## config.mk

```make
export PLATFORM = ihp-sg13g2
export DESIGN_NAME = dot_product_arbiter
export DESIGN_NICKNAME = d
export VERILOG_FILES = /design/src/rtl/dot_product_arbiter.sv
export SDC_FILE = /design/constraint.sdc
export NUM_CORES = 1
export LEC_CHECK = 0
export BUFFER_PORTS_ARGS = -buffer_cell sg13g2_buf_4
export CORE_MARGIN = 20
export CORE_UTILIZATION = 30
export DETAILED_ROUTE_END_ITERATION = 8
export HOLD_SLACK_MARGIN = 0.15
export SLEW_MARGIN = 10
export SYNTH_ARGS = -nofsm -noshare
export SYNTH_HDL_FRONTEND = slang
export SYNTH_SLANG_ARGS = --single-unit
```

## constraint.sdc

```tcl
create_clock -name clk -period 2.7 [get_ports clk]
set_clock_uncertainty 0.05 [all_clocks]
set_input_delay 0.54 -clock clk [delete_from_list [all_inputs] [get_ports clk]]
set_output_delay 0.54 -clock clk [all_outputs]
set_load 0.005 [all_outputs]
```

## src/rtl/dot_product_arbiter.sv

```systemverilog
`timescale 1ns/1ps
`default_nettype none
// ============================================================================
// Module   : dot_product_arbiter
// Purpose  : Round-robin sharing of one neg_dot_product pipeline, with ID
//            tracking and a credit-protected response FIFO.
// Revision : 1.0 - initial release
// ============================================================================
module dot_product_arbiter #(
    parameter int NUM_REQ    = 4,
    parameter int DP_LAT     = 2,
    parameter int FIFO_DEPTH = 4
) (
    input  logic                    clk,
    input  logic                    rst_n,
    input  logic                    enable,
    input  logic [NUM_REQ-1:0]      req_valid,
    output logic [NUM_REQ-1:0]      req_ready,
    input  logic [NUM_REQ*26-1:0]   req_unit_x,
    input  logic [NUM_REQ*26-1:0]   req_unit_y,
    input  logic [NUM_REQ*26-1:0]   req_unit_z,
    input  logic [NUM_REQ*24-1:0]   req_x2,
    input  logic [NUM_REQ*24-1:0]   req_y2,
    input  logic [NUM_REQ*24-1:0]   req_z2,
    output logic [25:0]             dp_unit_x,
    output logic [25:0]             dp_unit_y,
    output logic [25:0]             dp_unit_z,
    output logic [23:0]             dp_x2,
    output logic [23:0]             dp_y2,
    output logic [23:0]             dp_z2,
    input  logic [23:0]             dp_out,
    output logic                    rsp_valid,
    input  logic                    rsp_ready,
    output logic [$clog2(NUM_REQ)-1:0] rsp_id,
    output logic [23:0]             rsp_data,
    output logic                    busy
);

    localparam int ID_W      = $clog2(NUM_REQ);
    localparam int c_IDX_W   = ID_W + 1;
    localparam int c_UNIT_W  = 26;
    localparam int c_SQ_W    = 24;
    localparam int c_DATA_W  = 24;
    localparam int c_ENTRY_W = ID_W + c_DATA_W;
    localparam int c_PTR_W   = (FIFO_DEPTH > 1) ? $clog2(FIFO_DEPTH) : 1;
    localparam int c_CNT_W   = $clog2(FIFO_DEPTH + 1);
    localparam int c_IF_W    = $clog2(DP_LAT + 1);
    localparam int c_SUM_W   = c_CNT_W + 1;

    localparam logic [c_IDX_W-1:0] c_NUM_REQ_X = c_IDX_W'(NUM_REQ);
    localparam logic [ID_W-1:0]    c_LAST_ID   = ID_W'(NUM_REQ - 1);
    localparam logic [NUM_REQ-1:0] c_ONE       = NUM_REQ'(1);
    localparam logic [c_SUM_W-1:0] c_DEPTH_S   = c_SUM_W'(FIFO_DEPTH);
    localparam logic [c_CNT_W-1:0] c_DEPTH_C   = c_CNT_W'(FIFO_DEPTH);

    logic [ID_W-1:0]      r_rr_ptr;
    logic [DP_LAT-1:0]    r_tag_v;
    logic [ID_W-1:0]      r_tag_id [DP_LAT];
    logic [c_IF_W-1:0]    r_inflight;
    logic [c_CNT_W-1:0]   r_count;
    logic [c_PTR_W-1:0]   r_wr_ptr;
    logic [c_PTR_W-1:0]   r_rd_ptr;
    logic [c_ENTRY_W-1:0] r_mem [FIFO_DEPTH];

    logic                 w_issue_ok;
    logic                 w_found;
    logic [ID_W-1:0]      w_grant_id;
    logic [c_IDX_W-1:0]   w_idx;
    logic                 w_transfer;
    logic [ID_W-1:0]      w_mux_id;
    logic [c_SUM_W-1:0]   w_credit_sum;
    logic                 w_push;
    logic                 w_pop;
    logic                 w_empty;
    logic                 w_full;

    // Credits come from registered counts only, so a pop frees a slot next cycle.
    assign w_credit_sum = c_SUM_W'(r_inflight) + c_SUM_W'(r_count);
    assign w_issue_ok   = rst_n && enable && (w_credit_sum < c_DEPTH_S);

    always_comb begin
        w_found    = 1'b0;
        w_grant_id = r_rr_ptr;
        w_idx      = '0;
        for (int k = 0; k < NUM_REQ; k++) begin
            w_idx = {1'b0, r_rr_ptr} + c_IDX_W'(k);
            if (w_idx >= c_NUM_REQ_X) begin
                w_idx = w_idx - c_NUM_REQ_X;
            end
            if (!w_found && req_valid[w_idx[ID_W-1:0]]) begin
                w_found    = 1'b1;
                w_grant_id = w_idx[ID_W-1:0];
            end
        end
    end

    assign w_transfer = w_issue_ok && w_found;
    assign req_ready  = w_transfer ? (c_ONE << w_grant_id) : '0;
    assign w_mux_id   = w_transfer ? w_grant_id : r_rr_ptr;

    assign dp_unit_x = req_unit_x[c_UNIT_W*w_mux_id +: c_UNIT_W];
    assign dp_unit_y = req_unit_y[c_UNIT_W*w_mux_id +: c_UNIT_W];
    assign dp_unit_z = req_unit_z[c_UNIT_W*w_mux_id +: c_UNIT_W];
    assign dp_x2     = req_x2[c_SQ_W*w_mux_id +: c_SQ_W];
    assign dp_y2     = req_y2[c_SQ_W*w_mux_id +: c_SQ_W];
    assign dp_z2     = req_z2[c_SQ_W*w_mux_id +: c_SQ_W];

    assign w_empty = (r_count == '0);
    assign w_full  = (r_count == c_DEPTH_C);
    assign w_push  = r_tag_v[DP_LAT-1];
    assign w_pop   = !w_empty && rsp_ready;

    always_ff @(posedge clk or negedge rst_n) begin
        if (!rst_n) begin
            r_rr_ptr   <= '0;
            r_tag_v    <= '0;
            r_inflight <= '0;
            r_count    <= '0;
            r_wr_ptr   <= '0;
            r_rd_ptr   <= '0;
            for (int k = 0; k < DP_LAT; k++) begin
                r_tag_id[k] <= '0;
            end
        end else begin
            if (w_transfer) begin
                r_rr_ptr <= (w_grant_id == c_LAST_ID) ? '0 : w_grant_id + 1'b1;
            end
            r_tag_v[0]  <= w_transfer;
            r_tag_id[0] <= w_grant_id;
            for (int k = 1; k < DP_LAT; k++) begin
                r_tag_v[k]  <= r_tag_v[k-1];
                r_tag_id[k] <= r_tag_id[k-1];
            end
            case ({w_transfer, w_push})
                2'b10:   r_inflight <= r_inflight + 1'b1;
                2'b01:   r_inflight <= r_inflight - 1'b1;
                default: r_inflight <= r_inflight;
            endcase
            case ({w_push, w_pop})
                2'b10:   r_count <= r_count + 1'b1;
                2'b01:   r_count <= r_count - 1'b1;
                default: r_count <= r_count;
            endcase
            if (w_push) begin
                r_wr_ptr <= r_wr_ptr + 1'b1;
            end
            if (w_pop) begin
                r_rd_ptr <= r_rd_ptr + 1'b1;
            end
        end
    end

    // Storage needs no reset: the head is masked to zero whenever empty.
    always_ff @(posedge clk) begin
        if (w_push) begin
            r_mem[r_wr_ptr] <= {r_tag_id[DP_LAT-1], dp_out};
        end
    end

    assign rsp_valid = !w_empty;
    assign rsp_id    = w_empty ? '0 : r_mem[r_rd_ptr][c_ENTRY_W-1:c_DATA_W];
    assign rsp_data  = w_empty ? '0 : r_mem[r_rd_ptr][c_DATA_W-1:0];
    assign busy      = (r_inflight != '0) || !w_empty;

    a_no_overflow: assert property (@(posedge clk) disable iff (!rst_n)
        !(w_push && !w_pop && w_full));

endmodule
`default_nettype wire

```

# == Yosys cells after proc, flatten, opt, wreduce, memory -nomap -nowiden ==
# Memory sizes are Yosys's and may differ from the RTL's.
# Index checks and enable logic that the tools add are counted.
# op_classes
addsub,15
mul,2
n_lt_le_gt_ge,9
eq_ne,5
n_shift,7
n_mux,29
reduce_logical,16
# ops
operator,count
104-bit by 8-bit indexed part select with 26-bit output,3
96-bit by 8-bit indexed part select with 24-bit output,3
24-bit 2-to-1 mux,1
2-bit 2-to-1 mux,11
"2-bit by 3-bit less-than comparator with 1-bit output, second input constant",4
1-bit 2-to-1 mux,10
"2-bit by 1-bit subtractor with 2-bit output, second input constant",5
"3-bit greater-or-equal comparator, second input constant",3
"2-bit by 1-bit adder with 2-bit output, second input constant",4
1-bit binary-select mux with 2-bit select,4
1-bit logical AND,7
"2-bit by 2-bit adder with 3-bit output, second input constant",2
"2-bit == test, second input constant",3
"4-bit by 2-bit multiplier with 6-bit output, first input constant",1
3-bit case mux with 2 select lines,1
2-bit nonzero test,3
2-bit by 3-bit adder with 4-bit output,1
"2-bit by 1-bit == test with 1-bit output, second input constant",2
1-bit logical NOT,4
"4-bit by 3-bit less-than comparator with 1-bit output, second input constant",1
"2-bit by 2-bit multiplier with 4-bit output, first input constant",1
4-bit 2-to-1 mux,1
2-bit case mux with 2 select lines,1
"1-bit by 2-bit left shift with 4-bit output, first input constant",1
other kinds (6),6
# totals
register_bits,17
mem_bits_rw,104
input_bits,632
memories,1
# mem_list
name,words,word_bits,rd,rd_ports_with_merged_regs,write_ports,line,source
r_mem,4,26,1,0,1,63,logic [c_ENTRY_W-1:0] r_mem [FIFO_DEPTH];

# == Logic depth before layout (Yosys ltp) ==
# Gate-level depths: netlist (run 1).
# logic_depth
word_depth,18
depth_mapped,11

# == Worst setup path before layout (run 1) ==
# No wires, ideal clock.
# synth_timing
path_kind,input to output
from,input port req_valid[0]
to,output port dp_unit_z[14]
arrival_ns,1.664
required_ns,2.110
setup_slack_ns,0.446
cell_stages,10
n_path_buf,4
cell_sequence,or4_1 -> o21ai_1 -> or2_1 -> buf_8 -> inv_8 -> mux2_2 -> buf_8 -> buf_16 -> buf_16 -> mux4_1
# synth_between
elab_chain_len,16
elab_cells_between_ends,26
cone_classes,1 x mul; 1 x shift; 17 x mux; 7 x reduce/logical
# synth_lines
element,line,source
start: declaration,17,"input logic [NUM_REQ-1:0] req_valid,"
1-bit binary-select mux with 2-bit select,90,if (!w_found && req_valid[w_idx[ID_W-1:0]]) begin
1-bit 2-to-1 mux (implied by the code),90,
1-bit 2-to-1 mux,90,
1-bit logical NOT,90,
1-bit logical AND,90,
1-bit 2-to-1 mux,90,
1-bit logical NOT,90,
1-bit logical AND,90,
1-bit 2-to-1 mux,90,
1-bit logical NOT,90,
1-bit logical AND,90,
1-bit 2-to-1 mux (*),90,
1-bit logical AND (*),97,assign w_transfer = w_issue_ok && w_found;
named net w_transfer,69,logic w_transfer;
2-bit 2-to-1 mux (*),99,assign w_mux_id = w_transfer ? w_grant_id : r_rr_ptr;
4-bit by 2-bit multiplier with 6-bit output (*),103,assign dp_unit_z = req_unit_z[c_UNIT_W*w_mux_id +: c_UNIT_W];
104-bit by 8-bit indexed part select with 26-bit output (*),103,
end: declaration,27,"output logic [25:0] dp_unit_z,"
# The timed path passes the listed nets; every way through them passes the cells marked *. The select of a mux whose other input is x is not followed.

# == Worst setup path in the final report (run 1) ==
# layout_timing
from,input port req_valid[0]
to,output port dp_unit_z[1]
# The elaborated chain is that of the path after synthesis.

==> impl_results.md, run 1 <==
* Status: finished, violations left
* Failing checks: max-fanout violations
* Mapped Avg Cell Area at 29.2 um^2
* Die width at 275 um
* First-pass GRT wire length at 116,000 um
* Fin Hold WS at 0.263 ns
* Avg WL per Cell at 56.9 um
* Post-route DRC at 0
* Min-delay src: r_mem[1][1]
* Final Non-Filler Cells at 1,573
* TritonCTS clock tree: done
* Initial Utilization at 30.6%
* WHS Path Cells at 1
* Seq pwr share at 26.3%
* Area grow syn2layout at 85.2%
* Synth Instances at 568
* Ant diodes at 0
* Top delay family on crit path: buffers and inverters
* Netlist Area Pre-Place at 16,600 um^2
* Slew headroom at 76.7%
* 1st-pass router iterations at 4
* Worst min path class: reg -> reg
* Buf/Inv on CP at 5
* WHS Endpoint: r_mem[1][1]
* Distinct cells, synth at 32
* Final Setup Violations at 0
* Metal4 routed WL at 3650 um
* Worst-margin pin slew at 0.584 ns
* Slowest cell delay on critical path at 0.30 ns
* Vias in the first global route at 10,600
* Worst R2R End: r_mem[1][11]
* WL Metal2 at 43,900 um
* Grt ovf at 0
* Fmax at 381 MHz
* Critical path required time at 2.11 ns
* Clock transition at the registers of the reported paths at 0.02 ns
* Pint at 11.1 mW
* Clock Path Buffers at 3
* Nets at 2,200
* ANT nets after route at 0
* Max VDD drop at 10,500 uV
* Slowest-stage cell, CP: mux4_1
* Root Buffer: buf_8
* PwrDens at 496 nW/um^2
* Yosys top cell area share at 40.5%
* Cell mode on critical path: buf_4
* # Taps at 0
* DR vias/cell at 6.01
* Sw frac at 27.0%
* Die height at 275 um
* Metal3 routed WL at 41,200 um
* WS Path Type: in -> out
* Seq cells post-synth at 121
* Switching power at 4.11 mW
* CP Max Fanout at 8
* Lkg Pwr at 1810 nW
* DRT Wirelength at 89,500 um
* Worst-skew pair later-pin latency at 0.36 ns
* Initial DRC Count at 511
* Final GP Congestion at 0.792
* Worst R2R Start: r_tag_v[1]
* Slew Viols, Final at 0
* Max-fanout violation count at 1
* Power, Total at 15.2 mW
* Vias post-DR at 9,460
* Hpwl dp at 82,500 um
* Comb pwr share at 57.6%
* Worst reg2reg setup slack at 1.03 ns
* Initial antenna violation count at 0
* Clock power frac at 16.2%
* Arr. time, crit path at 2.04 ns
* Commonest non-fill, non-tap cells in the layout: buf_4 (824), mux4_1 (176), dfrbpq_1 (120), mux2_1 (105), tiehi (104)
* Critical path launch point type: input pin
* Worst Reg-to-Reg Cells at 5
* CTS buffer count at 49
* Final period util at 97.3%
* Row count at 61
* CP Capture Type: output port
* Largest net degree at the start of global routing at 17
* Setup TNS at 0 ns
* Port bufs at 813
* Unrepaired setup endpoints after global routing: no
* Top-Level Pins at 814
* Max Cap Viol at 0
* Layout cell share with drive strength beyond 1 at 58.2%
* Top cells by area, synth: mux4_1 (40%), dfrbpq_1 (36%), mux2_1 (11%)
* Total track usage at 15.0%
* Fin crit period at 2.63 ns
* Die footprint at 75,600 um^2
* Total clock sinks at 121
* Final Hold Fails at 0
* H-tree Lvls at 5
* Commonest non-fill, non-tap cell in the layout: buf_4
* Synth Warn # at 1
* Register area share after synthesis at 35.8%
* Cell chain of the critical path: buf_4 -> or4_1 -> o21ai_1 -> or2_2 -> inv_8 -> mux2_2 -> buf_8 -> buf_2 -> mux4_1 -> buf_4
* Dpl cells at 1,513
* Post-synth top area cell: mux4_1
* CORE AREA at 54,100 um^2
-- cell usage after synthesis (all sizes together) --
cell / number
tiehi: 1
a22oi: 1
mux4: 176
or3: 2
nand3b: 1
a21oi: 4
o21ai: 10
mux2: 106
xnor2: 7
dfrbpq: 121
nand4: 1
inv: 7
a21o: 1
buf: 63
xor2: 3
nand2b: 5
and2: 26
nor3: 4
nand2: 8
nor2: 11
nor2b: 4
a221oi: 1
or2: 2
nand3: 2
or4: 1
-- flip-flops by register name (all words and copies together), names as in the netlist --
register / count
r_rd_ptr: 2
r_rr_ptr: 2
r_wr_ptr: 2
r_count: 3
r_mem: 104
r_tag_id: 4
r_tag_v: 2
r_inflight: 2
-- power by group through the flow --
| stage | combinational, mW | clock (mW) | sequential [mW] |
|---|---|---|---|
| 2_1_floorplan | 5.21 | 0 | 3.83 |
| 3_3_place_gp | 8.68 | 0 | 3.99 |
| 3_5_place_dp | 8.72 | 0 | 4.01 |
| 4_1_cts | 8.77 | 2.47 | 4.00 |
| 5_1_grt | 9.16 | 2.56 | 4.07 |
| 6_report | 8.76 | 2.46 | 4.00 |
-- worst max path at each step --
stage	depth (start not counted)	startpoint	slack, ns	end
after CTS	10	r_count[1]	0.01	dp_z2[8]
after floorplan	10	req_valid[0]	0.45	dp_unit_z[14]
after global placement	10	req_valid[0]	0.03	dp_z2[19]
final	10	req_valid[0]	0.07	dp_unit_z[1]
after detailed placement	11	req_valid[0]	0.002	dp_unit_x[0]
after global routing	11	req_valid[1]	0.008	dp_unit_x[8]
-- logic make-up after synthesis --
logic type | after synthesis | share of synthesized area (%)
compound gates | 17 | 0.996
xor+xnor | 10 | 0.876
buf+inv | 70 | 6.59
flops | 121 | 35.8
mux | 282 | 52.1
other cells | 1 | 0.0438
simple gates | 67 | 3.61
-- routing by layer --
metal	up-vias	track usage [%]	part of all wire [%]
Metal5	-	0.504	0.91
Metal4	24	1.23	4.1
Metal3	293	25.0	46
Metal2	4618	34.3	49
Metal1	4525	-	-
-- cell type report --
type,count,area [um^2]
inverter,7,50.8
multi-input combinational,376,9540
timing repair buffer,909,12900
fill,2758,23400
clock inverter,7,38.1
clock buffer,49,1500
sequential,121,5930
tie,104,755
-- timing repair --
item | CTS | global route
pin swaps | 0 | 2
gates resized for setup | 1 | 10
hold endpoints to repair | 3 | 0
setup buffers | 0 | 1
setup endpoints to repair | 1 | 69
hold buffers | 3 | 0
-- through the flow --
step / utilization (%) / setup WS, ns / area (um^2)
after floorplan: - / 0.446 / 17300
after global placement: 53.7 / 0.0276 / 29000
after detailed placement: 53.7 / 0.00225 / 29000
after CTS: 56.6 / 0.0118 / 30600
after global routing: 56.7 / 0.00812 / 30700
final: 56.7 / 0.0724 / 30700
Power figures use the tool's default switching activity.
==> run 2: changes to the inputs <==
--- a/config.mk
+++ b/config.mk
@@ -6,10 +6,13 @@
 export NUM_CORES = 1
 export LEC_CHECK = 0
 export BUFFER_PORTS_ARGS = -buffer_cell sg13g2_buf_4
+export CELL_PAD_IN_SITES_DETAIL_PLACEMENT = 1
+export CELL_PAD_IN_SITES_GLOBAL_PLACEMENT = 1
 export CORE_MARGIN = 20
 export CORE_UTILIZATION = 30
 export DETAILED_ROUTE_END_ITERATION = 8
 export HOLD_SLACK_MARGIN = 0.15
+export PLACE_DENSITY_LB_ADDON = 0.08
 export SLEW_MARGIN = 10
 export SYNTH_ARGS = -nofsm -noshare
 export SYNTH_HDL_FRONTEND = slang
==> run 2 against run 1 <==
Against the previous run: routed wire length up 0.61%; non-clock buffer count up 4; the run still ends with max-fanout violations unresolved; clock power about the same; critical endpoint is now dp_y2[20]; sequential power about the same; global-route usage up 0.16 points; sequential share of layout area about the same; highest routed layer unchanged; via count down 1.5%; largest cell class unchanged; design area up 0.17%; largest power group unchanged; utilization up 0.097 points; cell count up 0.25%.
==> impl_results.md, run 2 (synthesis results as in run 1) <==
* Die footprint at 75,600 um^2 (unchanged)
* Final Hold Fails at 0 (unchanged)
* Post-route setup slack at 0.0803 ns (+0.00793 ns)
* Slew headroom at 77.8% (+1.1 points)
* Area grow syn2layout at 85.5%
* Die height at 275 um (unchanged)
* Commonest non-fill, non-tap cells in the layout: buf_4 (820), mux4_1 (176), dfrbpq_1 (121), mux2_1 (105), tiehi (104)
* Slowest cell delay on critical path at 0.27 ns (-0.03 ns)
* Clock transition at the registers of the reported paths at 0.02 ns (about the same)
* Final Non-Filler Cells at 1,577 (+0.25%)
* Grt ovf at 0 (unchanged)
* Lkg Pwr at 1670 nW (-7.6%)
* First-pass GRT wire length at 118,000 um (+1.4%)
* Hpwl dp at 82,600 um (about the same)
* Arr. time, crit path at 2.03 ns (about the same)
* CORE AREA at 54,100 um^2 (unchanged)
* Vias in the first global route at 11,100 (+4.7%)
* Layout cell share with drive strength beyond 1 at 57.6% (-0.59 points)
* Initial DRC Count at 473 (-7.4%)
* Largest Register: r_mem
* Cell chain of the critical path: buf_4 -> or4_1 -> o21ai_1 -> or2_2 -> inv_8 -> mux2_2 -> buf_8 -> buf_8 -> buf_2 -> mux4_1 -> buf_4
* Clock Path Buffers at 3 (unchanged)
* Max-fanout violation count at 1 (unchanged)
* Worst-skew pair later-pin latency at 0.36 ns (about the same)
* Avg WL per Cell at 57.1 um (+0.36%)
* Critical path required time at 2.11 ns (about the same)
* H-tree Lvls at 5 (unchanged)
* Placement Setup Slack at -0.00102 ns (-0.00327 ns)
* Top delay family on crit path: buffers and inverters
* Ant diodes at 0 (unchanged)
* Top-Level Pins at 814 (unchanged)
* Max VDD drop at 9730 uV (-7.5%)
* Fin crit period at 2.62 ns (-0.00793 ns)
* # Taps at 0 (unchanged)
* Status: finished, violations left
* Fin Hold WS at 0.264 ns (+0.00121 ns)
* Initial Utilization at 30.6% (unchanged)
* CP Capture Type: output port
* Failing checks: max-fanout violations
* Commonest non-fill, non-tap cell in the layout: buf_4
* Post-route DRC at 0 (unchanged)
* Total track usage at 15.2% (+0.16 points)
* Postcts setup bufs at 0 (unchanged)
* Worst min path class: reg -> reg
* ANT nets after route at 0 (unchanged)
* Port bufs at 813 (unchanged)
* Total clock sinks at 121 (unchanged)
* TritonCTS clock tree: done
* Largest net degree at the start of global routing at 17 (unchanged)
* Die width at 275 um (unchanged)
* Worst-margin pin slew at 0.556 ns (-0.0276 ns)
* DR vias/cell at 5.91 (-1.7%)
* Cell area after layout at 30,700 um^2 (+0.17%)
* Fmax at 382 MHz (+0.30%)
* PwrDens at 495 nW/um^2 (-0.16%)
* Max FFs per register at 104 (unchanged)
* Row count at 61 (unchanged)
* Final design utilization at 56.8% (+0.097 points)
* Vias post-DR at 9,322 (-1.5%)
* Final Setup Violations at 0 (unchanged)
* Max Cap Viol at 0 (unchanged)
* 1st-pass router iterations at 4 (unchanged)
* Root Buffer: buf_8
* Buf/Inv on CP at 6 (+1)
* Nets at 2,204 (+0.18%)
* Critical path launch point type: input pin
* Initial antenna violation count at 0 (unchanged)
* Unrepaired setup endpoints after global routing: no
* Slew Viols, Final at 0 (unchanged)
* Slowest-stage cell, CP: mux4_1
* CTS buffer count at 49 (unchanged)
* Top flop regs: r_mem: 104 flops, r_tag_id: 4 flops, r_count: 3 flops
* Dpl cells at 1,518 (+0.33%)
* Placed cell areas at 29,100 um^2 (+0.32%)
* DRT Wirelength at 90,100 um (+0.61%)
* Final GP Congestion at 0.791 (-0.16%)
* Final period util at 97.0% (-0.29 points)
* CP Max Fanout at 8 (unchanged)
* WS Path Type: in -> out
## run 2: cell types whose count changed in the layout (fill, tap and decap cells not counted)
cell | before | now
buf_2 | 24 | 18
buf_8 | 46 | 50
dfrbpq_2 | 1 | 0
buf_1 | 45 | 55
dfrbpq_1 | 120 | 121
buf_4 | 824 | 820
## run 2: area by class of cell
type,count,area [um^2]
multi-input combinational,376,9540
clock buffer,49,1500
fill,3202,23400
sequential,121,5930
timing repair buffer,913,12900
inverter,7,50.8
clock inverter,7,38.1
tie,104,755
## run 2: final timing paths
check / start / end / slack [ns] / cells past startpoint
max in group asynchronous: rst_n / r_tag_id[2] / 1.74 / 3
setup / recovery: req_valid[0] / dp_y2[20] / 0.08 / 11
min in group asynchronous: rst_n / r_inflight[0] / 0.32 / 1
hold / removal: r_mem[3][5] / r_mem[3][5] / 0.26 / 1
hold reg to reg: r_mem[3][5] / r_mem[3][5] / 0.26 / 1
setup reg to reg: r_tag_v[1] / r_mem[3][2] / 1.11 / 5
## run 2: stage by stage
| step | TNS, ns | power [mW] |
|---|---|---|
| after floorplan | 0 | 9.04 |
| after global placement | 0 | 12.7 |
| after detailed placement | -0.00102 | 12.8 |
| after CTS | 0 | 15.3 |
| after global routing | 0 | 15.8 |
| final | 0 | 15.2 |
## run 2: power breakdown
group          switching, mW  total (mW)  internal (mW)
sequential             0.346        3.97           3.62
clock                  0.701        2.46           1.76
combinational           3.04        8.78           5.74
total                   4.09        15.2           11.1
## run 2: layer usage
layer / track usage, % / wire length (um) / vias up
Metal4: 2.08 / 4630 / 38
Metal1: - / - / 4530
Metal2: 33.4 / 42900 / 4546
Metal3: 25.5 / 41500 / 208
Metal5: 0.616 / 1090 / -
## run 2: repair_timing
| item | 4_1_cts | 5_1_grt |
|---|---|---|
| pin swaps | 0 | 1 |
| gates cloned | 0 | 0 |
| setup endpoints to repair | 3 | 38 |
| hold buffers | 3 | 0 |
| endpoints found under the hold margin | 3 | 0 |
| resized for setup | 1 | 4 |
==> run 3: changes to the inputs <==
--- a/config.mk
+++ b/config.mk
@@ -8,11 +8,12 @@
 export BUFFER_PORTS_ARGS = -buffer_cell sg13g2_buf_4
 export CELL_PAD_IN_SITES_DETAIL_PLACEMENT = 1
 export CELL_PAD_IN_SITES_GLOBAL_PLACEMENT = 1
-export CORE_MARGIN = 20
-export CORE_UTILIZATION = 30
+export CORE_AREA = 18 18 262 265
 export DETAILED_ROUTE_END_ITERATION = 8
+export DIE_AREA = 0 0 280 283
 export HOLD_SLACK_MARGIN = 0.15
 export PLACE_DENSITY_LB_ADDON = 0.08
+export RECOVER_POWER = 25
 export SLEW_MARGIN = 10
 export SYNTH_ARGS = -nofsm -noshare
 export SYNTH_HDL_FRONTEND = slang
==> run 3 against run 2 <==
Against the previous run: critical path type is now reg -> out; critical path depth is the same; via count shrank 0.80%; setup slack gained 0.055 ns; the run still ends with max-fanout violations unresolved; utilization shrank 5.1 points; count of clock-buffer cells in the layout is the same; cell count grew 0.32%.
==> impl_results.md, run 3 (synthesis results as in run 1) <==
* Status: finished, violations left
* Failing checks: max-fanout violations
* Ant diodes at 0 (unchanged)
* Fmax at 390 MHz (+2.1%)
* Port bufs at 813 (unchanged)
* Placement Setup Slack at 0.0301 ns (+0.0311 ns)
* DRT Wirelength at 87,000 um (-3.5%)
* Final design utilization at 51.7% (-5.1 points)
* Commonest non-fill, non-tap cell in the layout: buf_4
* CTS buffer count at 49 (unchanged)
* Post-route DRC at 0 (unchanged)
* Initial DRC Count at 412 (-13%)
* Power, Total at 15.4 mW (+1.1%)
* CORE AREA at 59,800 um^2 (+10%)
* Final Setup Violations at 0 (unchanged)
* ANT nets after route at 0 (unchanged)
* Placed cell areas at 29,300 um^2 (+0.44%)
* Min-delay src: r_tag_v[0]
* Clock transition at the registers of the reported paths at 0.02 ns (about the same)
* Sequential Area at 5930 um^2 (unchanged)
* Lkg Pwr at 2020 nW (+21%)
* Top-Level Pins at 814 (unchanged)
* Metal3 usage at 25.1% (-0.44 points)
* Dpl cells at 1,522 (+0.26%)
* Slew Viols, Final at 0 (unchanged)
* Final Non-Filler Cells at 1,582 (+0.32%)
* Die height at 283 um (+2.9%)
* Area grow syn2layout at 86.5%
* First-pass GRT wire length at 115,000 um (-2.6%)
* CP Max Fanout at 8 (unchanged)
* Clock Path Buffers at 3 (unchanged)
* Footprint of the multi-input gates at 9540 um^2 (unchanged)
* Layout cell share with drive strength beyond 1 at 57.8% (+0.20 points)
* Top flop regs: r_mem: 104 flops, r_tag_id: 4 flops, r_count: 3 flops
* Die footprint at 79,200 um^2 (+4.8%)
* Worst-skew pair later-pin latency at 0.36 ns (about the same)
* TritonCTS clock tree: done
* Die width at 280 um (+1.8%)
* Fin crit period at 2.56 ns (-0.0550 ns)
* Avg WL per Cell at 55.0 um (-3.8%)
* Max-fanout violation count at 1 (unchanged)
* Commonest non-fill, non-tap cells in the layout: buf_4 (817), mux4_1 (176), dfrbpq_1 (121), mux2_1 (105), tiehi (104)
* Setup TNS at 0 ns (unchanged)
* Critical path required time at 2.11 ns (about the same)
* Row count at 65 (+6.6%)
* WHS Endpoint: r_tag_v[1]
* Fin Hold WS at 0.152 ns (-0.113 ns)
* Grt ovf at 0 (unchanged)
* # Taps at 0 (unchanged)
* Vias in the first global route at 11,000 (-0.75%)
* Slew headroom at 82.3% (+4.5 points)
* Vias post-DR at 9,247 (-0.80%)
* Largest Register: r_mem
* PwrDens at 498 nW/um^2 (+0.54%)
* Fillers at 3,663 (+14%)
* Initial Utilization at 27.7% (-2.9 points)
* Worst R2R End: r_mem[1][10]
* Hpwl dp at 79,200 um (-4.2%)
* Final period util at 95.0% (-2.0 points)
* Arr. time, crit path at 1.97 ns (-0.06 ns)
* DR vias/cell at 5.85 (-1.1%)
* Max FFs per register at 104 (unchanged)
* Max Cap Viol at 0 (unchanged)
* Initial antenna violation count at 0 (unchanged)
* Final GP Congestion at 0.783 (-1.0%)
* Root Buffer: buf_8
* Nets at 2,209 (+0.23%)
* Cell area after layout at 30,900 um^2 (+0.52%)
* Post-route setup slack at 0.135 ns (+0.0550 ns)
* WS Path Type: reg -> out
* Worst-margin pin slew at 0.443 ns (-0.114 ns)
* Final Hold Fails at 0 (unchanged)
* WHS Path Cells at 0 (-1)
* H-tree Lvls at 5 (unchanged)
* Largest net degree at the start of global routing at 17 (unchanged)
* GR Util Metal2 at 30.9% (-2.5 points)
* CP Capture Type: output port
* GR peak layer: Metal2
* Worst reg2reg setup slack at 1.30 ns (+0.19 ns)
* Critical path launch point type: flip-flop
* Total clock sinks at 121 (unchanged)
* Worst R2R Start: r_wr_ptr[0]
* Max VDD drop at 7000 uV (-28%)
* Worst Reg-to-Reg Cells at 4 (-1)
* Total track usage at 14.1% (-1.0 points)
* GR Metal4 Demand/Resource at 0.734% (-1.3 points)
* 1st-pass router iterations at 4 (unchanged)
* Worst min path class: reg -> reg
-- run 3: cell types whose count changed in the layout (fill, tap and decap cells not counted) --
cell,delta
buf_8,+7
buf_16,+1
dlygate4sd3_1,-1
buf_2,+1
buf_4,-3
-- run 3: worst max path at each step --
| stage | slack (ns) | startpoint | endpoint |
|---|---|---|---|
| after floorplan | 0.45 | req_valid[0] | dp_unit_z[14] |
| after global placement | 0.06 | req_valid[0] | dp_unit_z[9] |
| after detailed placement | 0.03 | req_valid[0] | dp_y2[19] |
| after CTS | 0.03 | req_valid[0] | dp_y2[19] |
| after global routing | -0.01 | r_count[1] | dp_y2[15] |
| final | 0.14 | r_count[1] | dp_y2[12] |
-- run 3: layer usage --
| layer | routed length [um] | vias up |
|---|---|---|
| Metal5 | 447 | - |
| Metal2 | 42500 | 4539 |
| Metal3 | 41800 | 142 |
| Metal1 | - | 4550 |
| Metal4 | 2190 | 16 |
-- run 3: what timing repair did --
action / CTS / global route
gates resized for setup: 0 / 2
endpoints found under the setup margin: 0 / 110
setup buffers: 0 / 2
hold buffers: 2 / 0
endpoints found under the hold margin: 2 / 0
-- run 3: cell type report --
type,count,share of cell area [%]
clock buffer,49,4.87
clock inverter,7,0.123
inverter,7,0.164
multi-input combinational,376,30.9
sequential,121,19.2
tie,104,2.44
timing repair buffer,918,42.3
-- run 3: power by group --
part / total (mW) / internal (mW) / switching (mW)
clock network: 2.46 / 1.76 / 0.697
registers: 3.96 / 3.63 / 0.339
logic: 8.96 / 5.85 / 3.10
-- run 3: worst max-delay path, stage by stage, from the launching register on --
cell	delay [ns]
dfrbpq_1	0.24
nand2_2	0.05
nand4_1	0.18
or2_2	0.22
buf_1	0.10
o21ai_1	0.10
buf_2	0.12
buf_8	0.09
buf_2	0.14
buf_1	0.13
mux4_1	0.15
buf_4	0.09
